File: config.mk
export PLATFORM = ihp-sg13g2
export DESIGN_NAME = spi_slave_regif
export DESIGN_NICKNAME = d
export VERILOG_FILES = /design/src/rtl/spi_slave_pkg.sv /design/src/rtl/spi_sync_edge.sv /design/src/rtl/spi_slave_regif.sv
export SDC_FILE = /design/constraint.sdc
export NUM_CORES = 1
export LEC_CHECK = 0
export BUFFER_PORTS_ARGS = -buffer_cell sg13g2_buf_4
export CAP_MARGIN = 25
export CORE_MARGIN = 25
export CORE_UTILIZATION = 52
export CTS_BUF_LIST = sg13g2_buf_4 sg13g2_buf_8
export DETAILED_ROUTE_END_ITERATION = 8
export GPL_TIMING_DRIVEN = 0
export PLACE_DENSITY_LB_ADDON = 0.15
export SLEW_MARGIN = 20
export SYNTH_ARGS = -nofsm -noshare
export SYNTH_HDL_FRONTEND = slang
export SYNTH_SLANG_ARGS = --single-unit
File: constraint.sdc
create_clock -name clk -period 1.21 [get_ports clk]
set_clock_uncertainty 0.15 [all_clocks]
set_input_delay 0.121 -clock clk [delete_from_list [all_inputs] [get_ports clk]]
set_output_delay 0.121 -clock clk [all_outputs]
set_load 0.005 [all_outputs]
File: src/rtl/spi_slave_pkg.sv
`default_nettype none
// ============================================================================
// Module  : spi_slave_pkg
// Brief   : Opcodes, FSM state encoding and default status ID for spi_slave_regif.
// Revision: 1.0
// ============================================================================
package spi_slave_pkg;

    localparam logic [1:0] OP_NOP    = 2'b00;
    localparam logic [1:0] OP_WRREG  = 2'b01;
    localparam logic [1:0] OP_RDREG  = 2'b10;
    localparam logic [1:0] OP_RDDATA = 2'b11;

    localparam logic [7:0] STATUS_ID_DEF = 8'hA5;

    typedef enum logic [2:0] {
        ST_IDLE      = 3'd0,
        ST_CMD       = 3'd1,
        ST_WR_DATA   = 3'd2,
        ST_RD_REG    = 3'd3,
        ST_RD_STREAM = 3'd4,
        ST_DISCARD   = 3'd5
    } state_t;

endpackage
`default_nettype wire

File: src/rtl/spi_sync_edge.sv
`default_nettype none
// ============================================================================
// Module  : spi_sync_edge
// Brief   : 2-FF synchroniser for an async pin with rise/fall pulse outputs.
// Revision: 1.0
// ============================================================================
module spi_sync_edge (
    input  logic clk,
    input  logic rst_n,
    input  logic din,
    output logic q,
    output logic rise,
    output logic fall
);

    logic r_meta;
    logic r_sync;
    logic r_prev;

    always_ff @(posedge clk or negedge rst_n) begin
        if (!rst_n) begin
            r_meta <= 1'b0;
            r_sync <= 1'b0;
            r_prev <= 1'b0;
        end else begin
            r_meta <= din;
            r_sync <= r_meta;
            r_prev <= r_sync;
        end
    end

    assign q    = r_sync;
    assign rise = r_sync & ~r_prev;
    assign fall = ~r_sync & r_prev;

endmodule
`default_nettype wire

File: src/rtl/spi_slave_regif.sv
`default_nettype none
// ============================================================================
// Module  : spi_slave_regif
// Brief   : SPI mode-3 responder turning frames into register/stream accesses.
//           Define SPI_SLAVE_ERRCNT_EN to add the saturating err_cnt output.
// Revision: 1.0
// ============================================================================
module spi_slave_regif
    import spi_slave_pkg::*;
#(
    parameter int unsigned ADDR_W    = 6,
    parameter logic [7:0]  STATUS_ID = STATUS_ID_DEF
) (
    input  logic              clk,
    input  logic              rst_n,
    input  logic              spi_cs_n,
    input  logic              spi_sck,
    input  logic              spi_mosi,
    output logic              spi_miso,
    output logic              spi_miso_oe,
    output logic [ADDR_W-1:0] reg_addr,
    output logic [15:0]       reg_wdata,
    output logic              reg_wr_en,
    output logic              reg_rd_en,
    input  logic [15:0]       reg_rdata,
    input  logic [15:0]       rd_data,
    input  logic              rd_valid,
    output logic              rd_ready,
    output logic              busy
`ifdef SPI_SLAVE_ERRCNT_EN
    ,
    output logic [7:0]        err_cnt
`endif
);

    logic        w_cs_sync, w_cs_rise, w_cs_fall;
    logic        w_sck_lvl_unused, w_sck_rise, w_sck_fall;
    logic        r_mosi_meta, r_mosi_sync;
    logic        r_armed;
    state_t      r_state;
    logic [3:0]  r_bit_cnt;
    logic [14:0] r_rx_sr;
    logic [15:0] r_tx_sr;

    logic [15:0] w_rx_next;
    logic [1:0]  w_opcode;
    logic        w_frame_start;
    logic        w_word_done;
    logic        w_stream_load;

    spi_sync_edge u_cs_sync (
        .clk  (clk),
        .rst_n(rst_n),
        .din  (spi_cs_n),
        .q    (w_cs_sync),
        .rise (w_cs_rise),
        .fall (w_cs_fall)
    );

    spi_sync_edge u_sck_sync (
        .clk  (clk),
        .rst_n(rst_n),
        .din  (spi_sck),
        .q    (w_sck_lvl_unused),
        .rise (w_sck_rise),
        .fall (w_sck_fall)
    );

    always_ff @(posedge clk or negedge rst_n) begin
        if (!rst_n) begin
            r_mosi_meta <= 1'b0;
            r_mosi_sync <= 1'b0;
        end else begin
            r_mosi_meta <= spi_mosi;
            r_mosi_sync <= r_mosi_meta;
        end
    end

    assign w_rx_next     = {r_rx_sr, r_mosi_sync};
    assign w_opcode      = w_rx_next[15:14];
    assign w_frame_start = w_cs_fall & r_armed & ~w_cs_rise;
    assign w_word_done   = w_sck_rise & (r_state != ST_IDLE) & (r_bit_cnt == 4'd15) & ~w_cs_rise;
    assign w_stream_load = w_word_done &
                           (((r_state == ST_CMD) && (w_opcode == OP_RDDATA)) ||
                            (r_state == ST_RD_STREAM));
    assign spi_miso_oe   = r_armed & ~w_cs_sync;

    always_ff @(posedge clk or negedge rst_n) begin
        if (!rst_n) begin
            r_armed   <= 1'b0;
            r_state   <= ST_IDLE;
            r_bit_cnt <= 4'd0;
            r_rx_sr   <= '0;
            r_tx_sr   <= '0;
            spi_miso  <= 1'b0;
            reg_addr  <= '0;
            reg_wdata <= '0;
            reg_wr_en <= 1'b0;
            reg_rd_en <= 1'b0;
            rd_ready  <= 1'b0;
            busy      <= 1'b0;
        end else begin
            reg_wr_en <= 1'b0;
            reg_rd_en <= 1'b0;
            rd_ready  <= 1'b0;
            if (w_cs_sync) begin
                r_armed <= 1'b1;
            end

            if (w_cs_rise) begin
                r_state   <= ST_IDLE;
                busy      <= 1'b0;
                r_bit_cnt <= 4'd0;
                spi_miso  <= 1'b0;
            end else if (w_frame_start) begin
                r_state   <= ST_CMD;
                busy      <= 1'b1;
                r_bit_cnt <= 4'd0;
                r_tx_sr   <= {STATUS_ID, 7'b0, rd_valid};
            end else if (r_state != ST_IDLE) begin
                if (w_sck_fall) begin
                    spi_miso <= r_tx_sr[15];
                    r_tx_sr  <= {r_tx_sr[14:0], 1'b0};
                end
                if (w_sck_rise) begin
                    r_rx_sr   <= w_rx_next[14:0];
                    r_bit_cnt <= r_bit_cnt + 4'd1;
                end
                // Register read data arrives the clk after the strobe.
                if ((r_state == ST_RD_REG) && reg_rd_en) begin
                    r_tx_sr <= reg_rdata;
                end
                if (w_stream_load) begin
                    r_tx_sr  <= rd_valid ? rd_data : 16'h0000;
                    rd_ready <= rd_valid;
                end
                if (w_word_done) begin
                    case (r_state)
                        ST_CMD: begin
                            reg_addr <= w_rx_next[ADDR_W-1:0];
                            case (w_opcode)
                                OP_NOP:   r_state <= ST_DISCARD;
                                OP_WRREG: r_state <= ST_WR_DATA;
                                OP_RDREG: begin
                                    reg_rd_en <= 1'b1;
                                    r_state   <= ST_RD_REG;
                                end
                                default:  r_state <= ST_RD_STREAM;
                            endcase
                        end
                        ST_WR_DATA: begin
                            reg_wdata <= w_rx_next;
                            reg_wr_en <= 1'b1;
                            r_state   <= ST_DISCARD;
                        end
                        ST_RD_REG: begin
                            r_tx_sr <= 16'h0000;
                            r_state <= ST_DISCARD;
                        end
                        default: ;
                    endcase
                end
            end
        end
    end

`ifdef SPI_SLAVE_ERRCNT_EN
    // An underrun is charged when the master actually clocks out the zero word,
    // not when the speculative load after the final word finds the FIFO empty.
    logic r_underrun;
    logic w_err_inc;

    assign w_err_inc = (w_cs_rise && (r_state != ST_IDLE) && (r_bit_cnt != 4'd0)) ||
                       (w_stream_load && r_underrun);

    always_ff @(posedge clk or negedge rst_n) begin
        if (!rst_n) begin
            r_underrun <= 1'b0;
            err_cnt    <= 8'h00;
        end else begin
            if (w_cs_rise || w_frame_start) begin
                r_underrun <= 1'b0;
            end else if (w_stream_load) begin
                r_underrun <= ~rd_valid;
            end
            if (w_err_inc && (err_cnt != 8'hFF)) begin
                err_cnt <= err_cnt + 8'd1;
            end
        end
    end
`endif

endmodule
`default_nettype wire

**Word level (Yosys, flattened, before mapping)**

Index checks and enable logic that the tools add are counted.

- Add/subtract/negate cells: 1
- Eq/ne operators: 9
- Mux-type cells: 39
- Bitwise gates (word level): 17
- Reduce and logical (&&, ||, !) cells: 21

Operators by type and width:

| kind | number |
|---|---|
| 16-bit 2-to-1 mux | 8 |
| 1-bit 2-to-1 mux | 21 |
| 4-bit 2-to-1 mux | 4 |
| 3-bit 2-to-1 mux | 4 |
| 3-bit nonzero test | 4 |
| 1-bit AND | 11 |
| 5-bit AND reduction | 2 |
| 3-bit one-hot mux with 3 select lines | 1 |
| 2-bit nonzero test | 4 |
| 3-bit by 2-bit == test with 1-bit output (second input constant) | 2 |
| 1-bit inverter | 6 |
| 3-bit one-hot mux with 2 select lines | 1 |
| 3-bit AND reduction | 2 |
| 4-bit by 1-bit adder with 4-bit output (second input constant) | 1 |
| 2-bit == test (second input constant) | 2 |
| 4-bit == test (second input constant) | 1 |
| 2-bit AND reduction | 2 |
| 4-bit AND reduction | 1 |
| 4-bit nonzero test | 1 |
| 3-bit by 1-bit == test with 1-bit output (second input constant) | 1 |
| 3-bit == test (second input constant) | 1 |
| 2-bit by 1-bit == test with 1-bit output (second input constant) | 1 |
| 1-bit logical AND | 2 |
| 2-bit zero test | 1 |
| 3 further kinds | 3 |

- Flip-flop bits (word level): 74
- Input port bits: 38
- Output and inout bits: 28

**Depth between registers and ports, before layout**

Gate-level depths: netlist of the first run.

- Word-level depth: 11
- Gate-level depth with buffers: 8
- Depth with buffers taken out: 5

**Cells and area by module**

A second synthesis of the first run with hierarchy kept.

- Cell total of the unflattened synthesis: 323
- Area, all modules: 6464.6 µm²

By module, submodules not included:

| module | instances | cells each | area each (µm²) | seq. area each (µm²) |
|---|---|---|---|---|
| spi_slave_regif | 1 | 313 | 6134.4 | 3331.2 |
| spi_sync_edge | 2 | 5 | 165.1 | 147.0 |

**Worst setup path after synthesis of the first run**

No wires, ideal clock.

- Kind: reg2reg
- Start: reg r_state[1]
- End: reg r_tx_sr[0]
- Arrival time: 1035 ps
- Data required time: 924 ps
- Setup slack: -110 ps
- Stages on the path, launching flop included: 7
- Buffers on the path: 1
- Period minus slack after synthesis: 1320 ps
- Path through: dfrbpq_1 > nor2b_1 > and3_1 > buf_2 > mux2_1 > a221oi_1 > a221oi_1

- Longest elaborated chain between the ends: 10
- Elaborated cells between the ends (all ways): 19

Ends and longest elaborated chain:

| element | line | source |
|---|---|---|
| from (decl) | spi_slave_regif.sv:40 | `state_t r_state;` |
| from (signal assigned) | spi_slave_regif.sv:91 | `r_state <= ST_IDLE;` |
| from (signal assigned) | spi_slave_regif.sv:111 | `r_state <= ST_IDLE;` |
| from (signal assigned) | spi_slave_regif.sv:116 | `r_state <= ST_CMD;` |
| 3-bit nonzero test | spi_slave_regif.sv:82, spi_slave_regif.sv:120 |  |
| 1-bit AND (3 in series) | spi_slave_regif.sv:82 | `assign w_word_done = w_sck_rise & (r_state != ST_IDLE) & (r_bit_cnt == 4'd15) & ~w_cs_rise;` |
| 1-bit AND | spi_slave_regif.sv:83 | `assign w_stream_load = w_word_done &` |
| 16-bit 2-to-1 mux | spi_slave_regif.sv:133 | `if (w_stream_load) begin` |
| 16-bit 2-to-1 mux | spi_slave_regif.sv:138 | `case (r_state)` |
| 16-bit 2-to-1 mux | spi_slave_regif.sv:137 | `if (w_word_done) begin` |
| 16-bit 2-to-1 mux | spi_slave_regif.sv:120 | `end else if (r_state != ST_IDLE) begin` |
| 16-bit 2-to-1 mux | spi_slave_regif.sv:115 | `end else if (w_frame_start) begin` |
| to (signal assigned) | spi_slave_regif.sv:119 | `r_tx_sr <= {STATUS_ID, 7'b0, rd_valid};` |
| to (signal assigned) | spi_slave_regif.sv:123 | `r_tx_sr <= {r_tx_sr[14:0], 1'b0};` |
| to (signal assigned) | spi_slave_regif.sv:134 | `r_tx_sr <= rd_valid ? rd_data : 16'h0000;` |
| to (decl) | spi_slave_regif.sv:43 | `logic [15:0] r_tx_sr;` |

Parallel ways exist; a longest one is shown, timed or not. The select of a mux whose other input is x is not followed.
A chain may end at the register's enable or synchronous reset.

**Worst setup path in the final report of the first run**

- Start: reg r_state[0]
- End: reg r_tx_sr[10]

The elaborated chain is that of the path after synthesis.

==> summary.txt, run 1 <==
Placed design
  – GPL Wtd Cong: 0.513
  – HPWL after DPL: 9170 um
  – Dpl cells: 392
  – I/O Buffers: 65

Synth
  – Distinct cells, synth: 34
  – Post-synthesis sequential area ratio: 56.2%
  – Cell count after synthesis: 303
  – Synth Register Bits: 74
  – Syn_nets: 341
  – Mapped Area: 0.00645 sq mm
  – Average size of a mapped cell: roughly 21 sq um
  – Synth warn: 1

Route
  – # DRC: 0
  – Detailed-router iteration count before antenna repair: 4
  – Vias/cell: 5.94
  – Initial DRC count: between 150 and 200
  – Average routed wire per standard cell: 28.5 um
  – Via count: 3150
  – Final wirelength: 15100 um
  – Post-route antenna net violation count: 0

Timing
  – Max-fanout violation count: 1
  – Fin. Hold Viols: 0
  – PnR worst setup slack: -0.178 ns
  – Worst-margin pin slew: 0.247 ns
  – Setup TNS: -5.13 ns
  – Finish-stage setup viols: 56
  – Slew Viols, Final: 0
  – Min cycle time layout: between 1 and 1.5 ns
  – Worst slew margin: 90.2%
  – Period utilization: 115%
  – Unrepaired setup endpoints after global routing: true
  – Fmax achieved: 720 MHz

Global routing
  – Grt ovf: 0
  – Number of global-route vias before repair: 3173
  – First-pass GRT wire length: 22500 um
  – Initial antenna violation count: 0
  – Total GRT Usage: about 7.7%
  – Largest net degree at the start of global routing: 17

Power and ir drop
  – Leak: 262 nW
  – Power Density: 611 mW/mm^2
  – Switching share of power: between 10% and 20%
  – Sw power: roughly 1.1 mW
  – Internal Power: a little under 5 mW
  – Combinational power share: 10.9%
  – Flop pwr share: 60.0%
  – Max VDD drop: around 9.5 mV
  – Clk pwr share: approximately 29%

Cells and area
  – Final-layout fill cell count: roughly 390
  – Share of post-route cells with drive strength above 1: 30.6%
  – Synth-to-layout area growth: 52.7%
  – # diodes: 0
  – Non-Filler Instances: 530
  – Final #Nets: 555

Job
  – Max-Cap Viols: 0

CTS
  – Clock sink count: 74
  – Worst skew pair latency: 0.34 ns
  – TritonCTS clock tree: done
  – H-tree depth: 4
  – Clk buf depth: 2
  – CTS root buf: buf_4
  – CTS buffer count: 17
  – Clock-pin slew of the registers on the worst-case setup and hold paths: 0.04 ns

Worst setup path
  – Crit Path Max Fanout: 6
  – Required time at the worst-slack endpoint: 1.26 ns
  – Type of the worst setup path: register to register
  – Reg2reg setup slack: -0.18 ns
  – Worst setup EP type: register
  – Element type at the critical path start: register
  – Worst EP arrival: around 1.4 ns

Floorplanning
  – Core region area: 0.0122 sq mm
  – Rows: 29
  – Initial Utilization: 53.0%
  – Die Ht: around 160 um
  – Die width: 161 um
  – Top-level I/O count: 66
  – N_taps: 0
  – Die area: 0.0260 sq mm

Outcome
  – Outcome: finished with violations
  – Failing checks: fanout limit, setup timing

Hold path
  – Min-delay worst type: register to register
[synth_stat cells, drive strengths merged]
cell type	count	share of area (%)
o21ai	5	0.70
dfrbpq	74	56
and4	1	0.25
nand2b	15	2.2
or4	1	0.23
nand4	3	0.51
xor2	3	0.68
a21o	1	0.20
nand3	28	3.9
nor2	8	0.96
nor2b	6	0.90
xnor2	2	0.45
nand2	26	3.0
buf	13	3.1
nand3b	2	0.39
nor3	2	0.28
nor4	4	0.84
inv	9	0.76
a221oi	7	1.6
a21oi	10	1.4
a22oi	2	0.34
and2	9	1.3
or3	2	0.39
and3	2	0.39
or2	1	0.14
mux2	67	19
[power groups by stage]
stage               Sequential [mW]  Combinational [mW]  Clock, mW
floorplan                      3.61               0.276          0
global placement               3.64               0.420          0
detailed placement             3.64               0.452          0
CTS                            3.60               0.615       1.76
global route                   3.63               0.710       1.88
finish                         3.61               0.655       1.75
[kinds of logic (layout without fill, tap and decap cells)]
logic type / count (synthesis) / count (layout) / synth area share (%)
buffers and inverters: 22 / 249 / 3.83
and+or+nand+nor: 110 / 110 / 15.7
xor gates and xnor gates: 5 / 5 / 1.13
muxes: 67 / 67 / 18.9
AOI/OAI and AO/OA: 25 / 25 / 4.22
DFF: 74 / 74 / 56.2
[cell usage in the layout, fill, tap and decap left out, types with 2 or more instances in the layout]
| cell | count |
|---|---|
| buf_4 | 68 |
| mux2_1 | 67 |
| buf_1 | 63 |
| dfrbpq_1 | 62 |
| buf_8 | 36 |
| dlygate4sd3_1 | 36 |
| nand3_1 | 28 |
| nand2_1 | 24 |
| inv_1 | 24 |
| nand2b_1 | 14 |
| buf_2 | 13 |
| dfrbpq_2 | 12 |
| buf_16 | 9 |
| and2_1 | 7 |
| nor2_1 | 7 |
| a221oi_1 | 7 |
| nor2b_2 | 5 |
| a21oi_2 | 5 |
| o21ai_1 | 5 |
| a21oi_1 | 5 |
| nand4_1 | 3 |
| nor4_2 | 3 |
| xor2_1 | 3 |
| nand3b_1 | 2 |
| nand2_2 | 2 |
| and2_2 | 2 |
| xnor2_1 | 2 |
| a22oi_1 | 2 |
| nor3_2 | 2 |
[sequential cells by signal, indices dropped and copies added, names as in the netlist, 3 cells and up]
name,cells
reg_wdata,16
reg_addr,6
r_state,3
r_tx_sr,16
r_rx_sr,15
r_bit_cnt,4
[what timing repair did]
action                                  in CTS  in global routing
hold endpoints to repair                    19                  0
hold buffers                                36                  0
endpoints found under the setup margin      61                 64
setup buffers                               58                 21
pin swaps                                   26                 21
gates resized for setup                     69                 26
[critical path: stages (launching register included)]
cell and delay [ns]:
dfrbpq_2 0.20, buf_8 0.08, nor2b_2 0.15, a21oi_2 0.10
buf_1 0.13, nor3_2 0.16, buf_1 0.12, a21oi_2 0.06
a221oi_1 0.12
[area by class of cell]
class	instances	area, sq um	share of cell area [%]
Sequential cell	74	3650	37.1
Multi-Input combinational cell	207	2660	27.0
Clock inverter	15	81.6	0.829
Clock buffer	17	392	3.98
Buffer	13	310	3.15
Timing Repair Buffer	195	2710	27.5
Inverter	9	49.0	0.498
[stage by stage]
stage	util, %	area, sq um	worst slack (ns)	total power, mW	hold slack, ns
5_1_grt	81.0	9840	-0.239	6.22	0.0472
3_5_place_dp	62.8	7640	-0.615	4.09	0.0357
4_1_cts	79.2	9630	-0.153	5.97	0.0457
3_3_place_gp	61.4	7460	-0.259	4.06	0.0340
2_1_floorplan	-	6520	-0.0722	3.88	0.00323
6_report	81.0	9840	-0.178	6.01	0.0443
[worst paths after layout]
path / startpoint / end / depth (start not counted)
hold / removal: u_sck_sync.r_meta / u_sck_sync.q / 0
min in group asynchronous: rst_n / r_state[1] / 3
hold reg to reg: u_sck_sync.r_meta / u_sck_sync.q / 0
max in group asynchronous: rst_n / r_armed / 4
setup / recovery: r_state[0] / r_tx_sr[10] / 8
setup reg to reg: r_state[0] / r_tx_sr[10] / 8
[routing by layer]
layer | wire length [um] | global-route usage, % | part of all wire, %
Metal5 | 0 | 0 | 0
Metal4 | 833 | 0.0697 | 5.5
Metal2 | 8430 | 21.3 | 56
Metal3 | 5850 | 10.9 | 39
Power figures use the tool's default switching activity.
==> run 2: changes to the inputs <==
--- a/config.mk
+++ b/config.mk
@@ -16,4 +16,5 @@
 export SLEW_MARGIN = 20
 export SYNTH_ARGS = -nofsm -noshare
 export SYNTH_HDL_FRONTEND = slang
+export SYNTH_HIERARCHICAL = 1
 export SYNTH_SLANG_ARGS = --single-unit
==> run 2 against run 1 <==
Compared with the run above:
- the flow still finishes with violations (fanout limit, setup timing)
- sequential power hardly changed
- die area is 0.20% higher
- highest routed layer unchanged
- via count is 0.38% lower
- critical path type unchanged
- worst hold slack worse by 0.030 ns
- sequential cell count stayed put
- final area is 0.59% lower
==> summary.txt, run 2 <==
Job
  – Max-Cap Viols: 0 (unchanged)

Route
  – DR top layer: Metal4 (unchanged)
  – Final wirelength: 14800 um (was 15100 um)
  – # DRC: 0 (unchanged)
  – Detailed-router iteration count before antenna repair: 4 (unchanged)
  – Metal4 Wirelength: 770 um (was 833 um)
  – Vias/cell: 5.95 (was 5.94)
  – Wl on Metal2: 8150 um (was 8430 um)
  – Post-route antenna net violation count: 0 (unchanged)
  – Initial DRC count: 238 (was 185)
  – Via count: 3138 (was 3150)
  – Average routed wire per standard cell: 28.1 um (was 28.5 um)
  – Metal3 Routed Length: 5910 um (was 5850 um)

Floorplanning
  – Rows: 29 (unchanged)
  – Die Ht: 162 um (was 161 um)
  – Top-level I/O count: 66 (unchanged)
  – Core region area: 0.0122 sq mm (unchanged)
  – N_taps: 0 (unchanged)
  – Die area: 0.0261 sq mm (was 0.0260 sq mm)
  – Die width: 162 um (was 161 um)
  – Initial Utilization: 53.2% (was 53.0%)

Timing
  – Setup TNS: -6.81 ns (was -5.13 ns)
  – Unrepaired setup endpoints after global routing: true (unchanged)
  – Max-fanout violation count: 1 (unchanged)
  – Worst slew margin: 90.2% (about the same)
  – Fmax achieved: 715 MHz (was 720 MHz)
  – Finish-stage setup viols: 57 (was 56)
  – Period utilization: 116% (was 115%)
  – PnR worst setup slack: -0.189 ns (was -0.178 ns)
  – Min cycle time layout: 1.40 ns (was 1.39 ns)
  – Worst-margin pin slew: 0.245 ns (was 0.247 ns)
  – Fin. Hold Viols: 0 (unchanged)
  – Slew Viols, Final: 0 (unchanged)

Synth
  – Synth warn: 5 (was 1)
  – Post-synthesis sequential area ratio: 56.1% (was 56.2%)
  – Top post-synthesis cells by count: dfrbpq_1, mux2_1, nand2_1 (was dfrbpq_1, mux2_1, nand3_1)
  – Cell count after synthesis: 323 (was 303)
  – Ys flop type: dfrbpq_1 (unchanged)
  – Count leader, synth: dfrbpq_1 (unchanged)
  – Top cells by area, synth: dfrbpq_1, mux2_1, nand2_1, a21oi_1, nor2b_1 (was dfrbpq_1, mux2_1, nand3_1, nand2_1, nand2b_1)
  – Distinct cells, synth: 29 (was 34)
  – Average size of a mapped cell: 20.0 sq um (was 21.3 sq um)
  – Syn_nets: 361 (was 341)
  – Synth area leader: dfrbpq_1 (unchanged)
  – Mapped Area: 0.00646 sq mm (was 0.00645 sq mm)
  – Synth Register Bits: 74 (unchanged)
  – Yosys top cell area share: 56.1% (was 56.2%)

Cells and area
  – Share of post-route cells with drive strength above 1: 30.4% (was 30.6%)
  – Synth-to-layout area growth: 51.4% (was 52.7%)
  – Most frequent cells in the layout: buf_4, mux2_1, dfrbpq_1, buf_1, inv_1 (was buf_4, mux2_1, buf_1, dfrbpq_1)
  – Final #Nets: 552 (was 555)
  – # diodes: 0 (unchanged)
  – Top Registers: r_tx_sr: 16 flops, reg_wdata: 16 flops, r_rx_sr: 15 flops (unchanged)

Worst setup path
  – Crit Path Max Fanout: 8 (was 6)
  – Type of the worst setup path: register to register (unchanged)
  – Reg2reg setup slack: -0.19 ns (was -0.18 ns)
  – Worst setup EP type: register (unchanged)
  – Element type at the critical path start: register (unchanged)
  – Required time at the worst-slack endpoint: 1.25 ns (was 1.26 ns)
  – Worst EP arrival: 1.44 ns (about the same)

Placed design
  – GPL Wtd Cong: 0.511 (was 0.513)
  – HPWL after DPL: 9370 um (was 9170 um)
  – Pre-CTS WS: -0.734 ns (was -0.615 ns)
  – I/O Buffers: 64 (was 65)

Outcome
  – Outcome: finished with violations (unchanged)
  – Failing checks: fanout limit, setup timing (unchanged)

Hold path
  – Min-delay worst type: input port to register (was register to register)

Power and ir drop
  – Leak: 260 nW (was 262 nW)
  – Power Density: 608 mW/mm^2 (was 611 mW/mm^2)
  – Max VDD drop: 7.86 mV (was 9.46 mV)

CTS
  – Clock sink count: 74 (unchanged)
  – CTS root buf: buf_4 (unchanged)
  – H-tree depth: 4 (unchanged)
  – CTS buffer count: 17 (unchanged)
  – TritonCTS clock tree: done (unchanged)
  – Clock-pin slew of the registers on the worst-case setup and hold paths: 0.03 ns (was 0.04 ns)
  – Worst skew pair latency: 0.33 ns (was 0.34 ns)
  – Clk buf depth: 2 (unchanged)

Global routing
  – Grt ovf: 0 (unchanged)
  – Initial antenna violation count: 0 (unchanged)
  – Number of global-route vias before repair: 3180 (was 3173)
  – Largest net degree at the start of global routing: 17 (unchanged)
  – Total GRT Usage: 7.68% (was 7.75%)
  – First-pass GRT wire length: 22300 um (was 22500 um)
-- run 2: worst paths after layout --
| check | from | endpoint | cells after the start |
|---|---|---|---|
| worst max-delay path | r_bit_cnt[0] | r_tx_sr[8] | 9 |
| worst min-delay path | reg_rdata[12] | r_tx_sr[12] | 5 |
| max in group asynchronous | rst_n | spi_miso | 4 |
| worst min register to register | u_sck_sync/r_meta | u_sck_sync/q | 0 |
| worst max register to register | r_bit_cnt[0] | r_tx_sr[8] | 9 |
| min in group asynchronous | rst_n | r_tx_sr[6] | 2 |
-- run 2: logic make-up after synthesis --
kind of cell           synth area share [%]
AND/OR/NAND/NOR                        11.6
flip-flops                             56.1
multiplexers                           19.6
AO/OA/AOI/OAI                          6.76
buffers and inverters                  4.80
XOR/XNOR                               1.12
-- run 2: stage by stage --
step / std cells / cell area, sq um / util (%) / hold slack (ns) / power (mW)
after global placement: 387 / 7450 / 61.3 / 0.0341 / 4.03
after floorplan: 323 / 6520 / - / 0.00323 / 3.86
final: 527 / 9790 / 80.5 / 0.0143 / 5.95
after global routing: 527 / 9790 / 80.5 / 0.00649 / 6.13
after CTS: 513 / 9410 / 77.4 / 0.0000540 / 5.91
after detailed placement: 414 / 7640 / 62.9 / 0.0389 / 4.06
-- run 2: report_power, final --
part	switching, mW	internal (mW)	total (mW)
combinational	0.244	0.378	0.622
clock	0.709	1.03	1.74
sequential	0.0883	3.50	3.59
-- run 2: timing repair --
item | in CTS | in global routing
hold buffers | 34 | 1
pin swaps | 15 | 11
hold endpoints to repair | 21 | 1
resized for setup | 76 | 34
endpoints found under the setup margin | 59 | 58
setup buffers | 39 | 16
-- run 2: cell type report --
class | count | area, sq um
Multi-Input combinational cell | 208 | 2630
Sequential cell | 74 | 3640
Inverter | 23 | 132
Clock inverter | 15 | 81.6
Fill cell | 397 | 2370
Buffer | 17 | 341
Timing Repair Buffer | 173 | 2570
Clock buffer | 17 | 392
-- run 2: critical path, cell delays in order, from the launching register on --
cell	delay, ns
dfrbpq_2	0.19
nand3_1	0.09
buf_4	0.10
nor4_2	0.13
nand2b_1	0.11
buf_8	0.11
buf_16	0.08
buf_16	0.08
mux2_1	0.12
o21ai_1	0.10
-- run 2: routing by layer --
metal | global-route usage, % | up-vias
Metal1 | - | 1556
Metal2 | 20.8 | 1462
Metal3 | 10.8 | 120
Metal4 | 0.295 | 0
Metal5 | 0 | -
==> run 3: changes to the inputs <==
--- a/config.mk
+++ b/config.mk
@@ -13,6 +13,7 @@
 export DETAILED_ROUTE_END_ITERATION = 8
 export GPL_TIMING_DRIVEN = 0
 export PLACE_DENSITY_LB_ADDON = 0.15
+export SETUP_SLACK_MARGIN = 0.4
 export SLEW_MARGIN = 20
 export SYNTH_ARGS = -nofsm -noshare
 export SYNTH_HDL_FRONTEND = slang
==> run 3 against run 2 <==
Compared with the run above:
- the flow finishes with violations (hold timing, fanout limit, setup timing)
- count of clock-buffer cells in the layout unchanged
- worst hold slack worse by 0.037 ns
- die area unchanged
- largest cell class unchanged
==> summary.txt, run 3 (same netlist as run 2, synthesis figures left out) <==
Cells and area
  – Top Registers: r_tx_sr: 16 flops, reg_wdata: 16 flops, r_rx_sr: 15 flops (unchanged)
  – Share of post-route cells with drive strength above 1: 35.0% (was 30.4%)
  – Final #Nets: 571 (was 552)
  – # diodes: 0 (unchanged)
  – Multi-input gate area: 0.00261 sq mm (was 0.00263 sq mm)
  – Synth-to-layout area growth: 56.6% (was 51.4%)
  – Most frequent cells in the layout: mux2_1, buf_1, buf_8, buf_4, dfrbpq_1 (was buf_4, mux2_1, dfrbpq_1, buf_1, inv_1)
  – Final-layout fill cell count: 385 (was 397)
  – Most common cell after layout, fill and taps aside: mux2_1
  – Sequential cell area: 0.00369 sq mm (was 0.00364 sq mm)

Timing
  – Worst-margin pin slew: 0.248 ns (was 0.245 ns)
  – Fin. Hold Viols: 9 (was 0)
  – PnR worst setup slack: -0.277 ns (was -0.189 ns)
  – Worst slew margin: 90.1% (was 90.2%)
  – Min cycle time layout: 1.49 ns (was 1.40 ns)
  – Finish-stage setup viols: 62 (was 57)
  – Fmax achieved: 672 MHz (was 715 MHz)
  – Final hold slack: -0.0224 ns (was 0.0143 ns)
  – Max-fanout violation count: 1 (unchanged)
  – Slew Viols, Final: 0 (unchanged)
  – Unrepaired setup endpoints after global routing: true (unchanged)
  – Period utilization: 123% (was 116%)
  – Setup TNS: -10.75 ns (was -6.81 ns)

Worst setup path
  – Required time at the worst-slack endpoint: 1.26 ns (was 1.25 ns)
  – Element type at the critical path start: register (unchanged)
  – Worst flop-to-flop path endpoint: r_tx_sr[14] (was r_tx_sr[8])
  – Reg2reg setup slack: -0.28 ns (was -0.19 ns)
  – Crit-path cells: nand3_1, buf_2, nor4_2, nand2b_1, buf_8, buf_16, buf_16, mux2_1, o21ai_1 (was nand3_1, buf_4, nor4_2, nand2b_1, buf_8, buf_16, buf_16, mux2_1, o21ai_1)
  – CP Buf/Inv Count: 4 (unchanged)
  – Reg2Reg Depth: 9 (unchanged)
  – Max stage delay on crit path: 0.19 ns (about the same)
  – RR Startpoint: r_bit_cnt[1] (was r_bit_cnt[0])
  – Worst EP arrival: 1.54 ns (was 1.44 ns)
  – Type of the worst setup path: register to register (unchanged)
  – CP most frequent cell: buf_16 (unchanged)
  – Crit-path slowest cell: dfrbpq_2 (unchanged)
  – CP top delay family: buffers and inverters (unchanged)
  – Crit Path Max Fanout: 8 (unchanged)
  – Worst setup EP type: register (unchanged)

Hold path
  – WHS Endpoint: r_tx_sr[6] (was r_tx_sr[12])
  – Hold Crit Depth: 5 (unchanged)
  – Min-delay worst type: input port to register (unchanged)
  – Hold Crit Start: reg_rdata[6] (was reg_rdata[12])

Route
  – Post-route antenna net violation count: 0 (unchanged)
  – Vias/cell: 5.79 (was 5.95)
  – Average routed wire per standard cell: 27.7 um (was 28.1 um)
  – Initial DRC count: 229 (was 238)
  – # DRC: 0 (unchanged)
  – Final wirelength: 15100 um (was 14800 um)
  – Detailed-router iteration count before antenna repair: 4 (unchanged)
  – Via count: 3160 (was 3138)

Placed design
  – Pre-CTS WS: -0.736 ns (was -0.734 ns)
  – I/O Buffers: 64 (unchanged)
  – GPL Wtd Cong: 0.526 (was 0.511)
  – HPWL after DPL: 9160 um (was 9370 um)

Global routing
  – Grt ovf: 0 (unchanged)
  – Total GRT Usage: 7.85% (was 7.68%)
  – First-pass GRT wire length: 22700 um (was 22300 um)
  – Number of global-route vias before repair: 3285 (was 3180)
  – Initial antenna violation count: 0 (unchanged)
  – Largest net degree at the start of global routing: 17 (unchanged)

Floorplanning
  – Initial Utilization: 53.2% (unchanged)
  – Die Ht: 162 um (unchanged)
  – Core region area: 0.0122 sq mm (unchanged)
  – N_taps: 0 (unchanged)
  – Die width: 162 um (unchanged)
  – Die area: 0.0261 sq mm (unchanged)
  – Top-level I/O count: 66 (unchanged)
  – Rows: 29 (unchanged)

Job
  – Max-Cap Viols: 0 (unchanged)

Power and ir drop
  – Pwr Total: 5.95 mW (about the same)
  – Power Density: 588 mW/mm^2 (was 608 mW/mm^2)
  – Leak: 249 nW (was 260 nW)
  – Max VDD drop: 10.1 mV (was 7.86 mV)

CTS
  – TritonCTS clock tree: done (unchanged)
  – Clk buf depth: 2 (unchanged)
  – CTS buffer count: 17 (unchanged)
  – H-tree depth: 4 (unchanged)
  – # hold bufs at CTS: 21 (was 34)
  – Clock sink count: 74 (unchanged)
  – Clock-pin slew of the registers on the worst-case setup and hold paths: 0.03 ns (about the same)
  – CTS root buf: buf_4 (unchanged)
  – Worst skew pair latency: 0.33 ns (about the same)

Outcome
  – Outcome: finished with violations (unchanged)
  – Failing checks: hold timing, fanout limit, setup timing (was fanout limit, setup timing)
run 3: changes by cell type in the layout (fill, tap and decap cells not counted), sizes merged:
cell	previous run	this run
buf	172	205
dlygate4sd3	35	21
run 3: layer usage:
layer	GRT usage, %	wire, um
Metal2	21.2	8290
Metal4	0.174	789
Metal3	11.2	6050
Metal5	0	0
run 3: repair_timing:
| item | CTS | global route |
|---|---|---|
| endpoints found under the setup margin | 93 | 109 |
| pin swaps | 14 | 8 |
| setup buffers | 68 | 12 |
| hold endpoints to repair | 22 | 12 |
| gates cloned | 0 | 0 |
| resized for setup | 134 | 20 |
run 3: final cells by class:
| class | instances | area share [%] |
|---|---|---|
| plain buffers | 18 | 3.32 |
| clock buffers | 17 | 3.87 |
| clock inverters | 15 | 0.806 |
| inverters | 23 | 1.38 |
| multi-input cells | 208 | 25.7 |
| flip-flops and latches | 74 | 36.4 |
| repair buffers | 191 | 28.5 |
run 3: worst max-delay path by stage:
stage / start / endpoint / slack (ns) / depth (start not counted)
global route: r_bit_cnt[1] / r_tx_sr[11] / -0.34 / 9
detailed placement: u_cs_sync/q / reg_wdata[10] / -0.74 / 10
global placement: r_bit_cnt[1] / reg_wdata[9] / -0.19 / 6
CTS: u_sck_sync/q / r_tx_sr[14] / -0.16 / 9
floorplan: r_bit_cnt[0] / reg_wdata[10] / -0.04 / 6
finish: r_bit_cnt[1] / r_tx_sr[14] / -0.28 / 9
run 3: where the power goes:
part	total, mW	switching, mW	internal [mW]
Sequential	3.59	0.0905	3.50
Combinational	0.627	0.243	0.384
Clock	1.73	0.699	1.03
Total	5.95	1.03	4.92
run 3: worst register-to-register path: cells and delay by family (launching register included):
| kind | cells | stage delay, ns |
|---|---|---|
| simple gates | 3 | 0.38 |
| flops | 1 | 0.19 |
| compound gates | 1 | 0.09 |
| mux | 1 | 0.14 |
| buf+inv | 4 | 0.41 |
run 3: per-stage QoR:
step	instances	hold slack, ns	instance area, sq um	util [%]
detailed placement	413	0.0341	7720	63.5
CTS	534	-0.0306	9870	81.2
global route	546	-0.0379	10100	83.3
global placement	387	0.0344	7530	61.9
floorplan	323	0.00323	6600	-
finish	546	-0.0224	10100	83.3
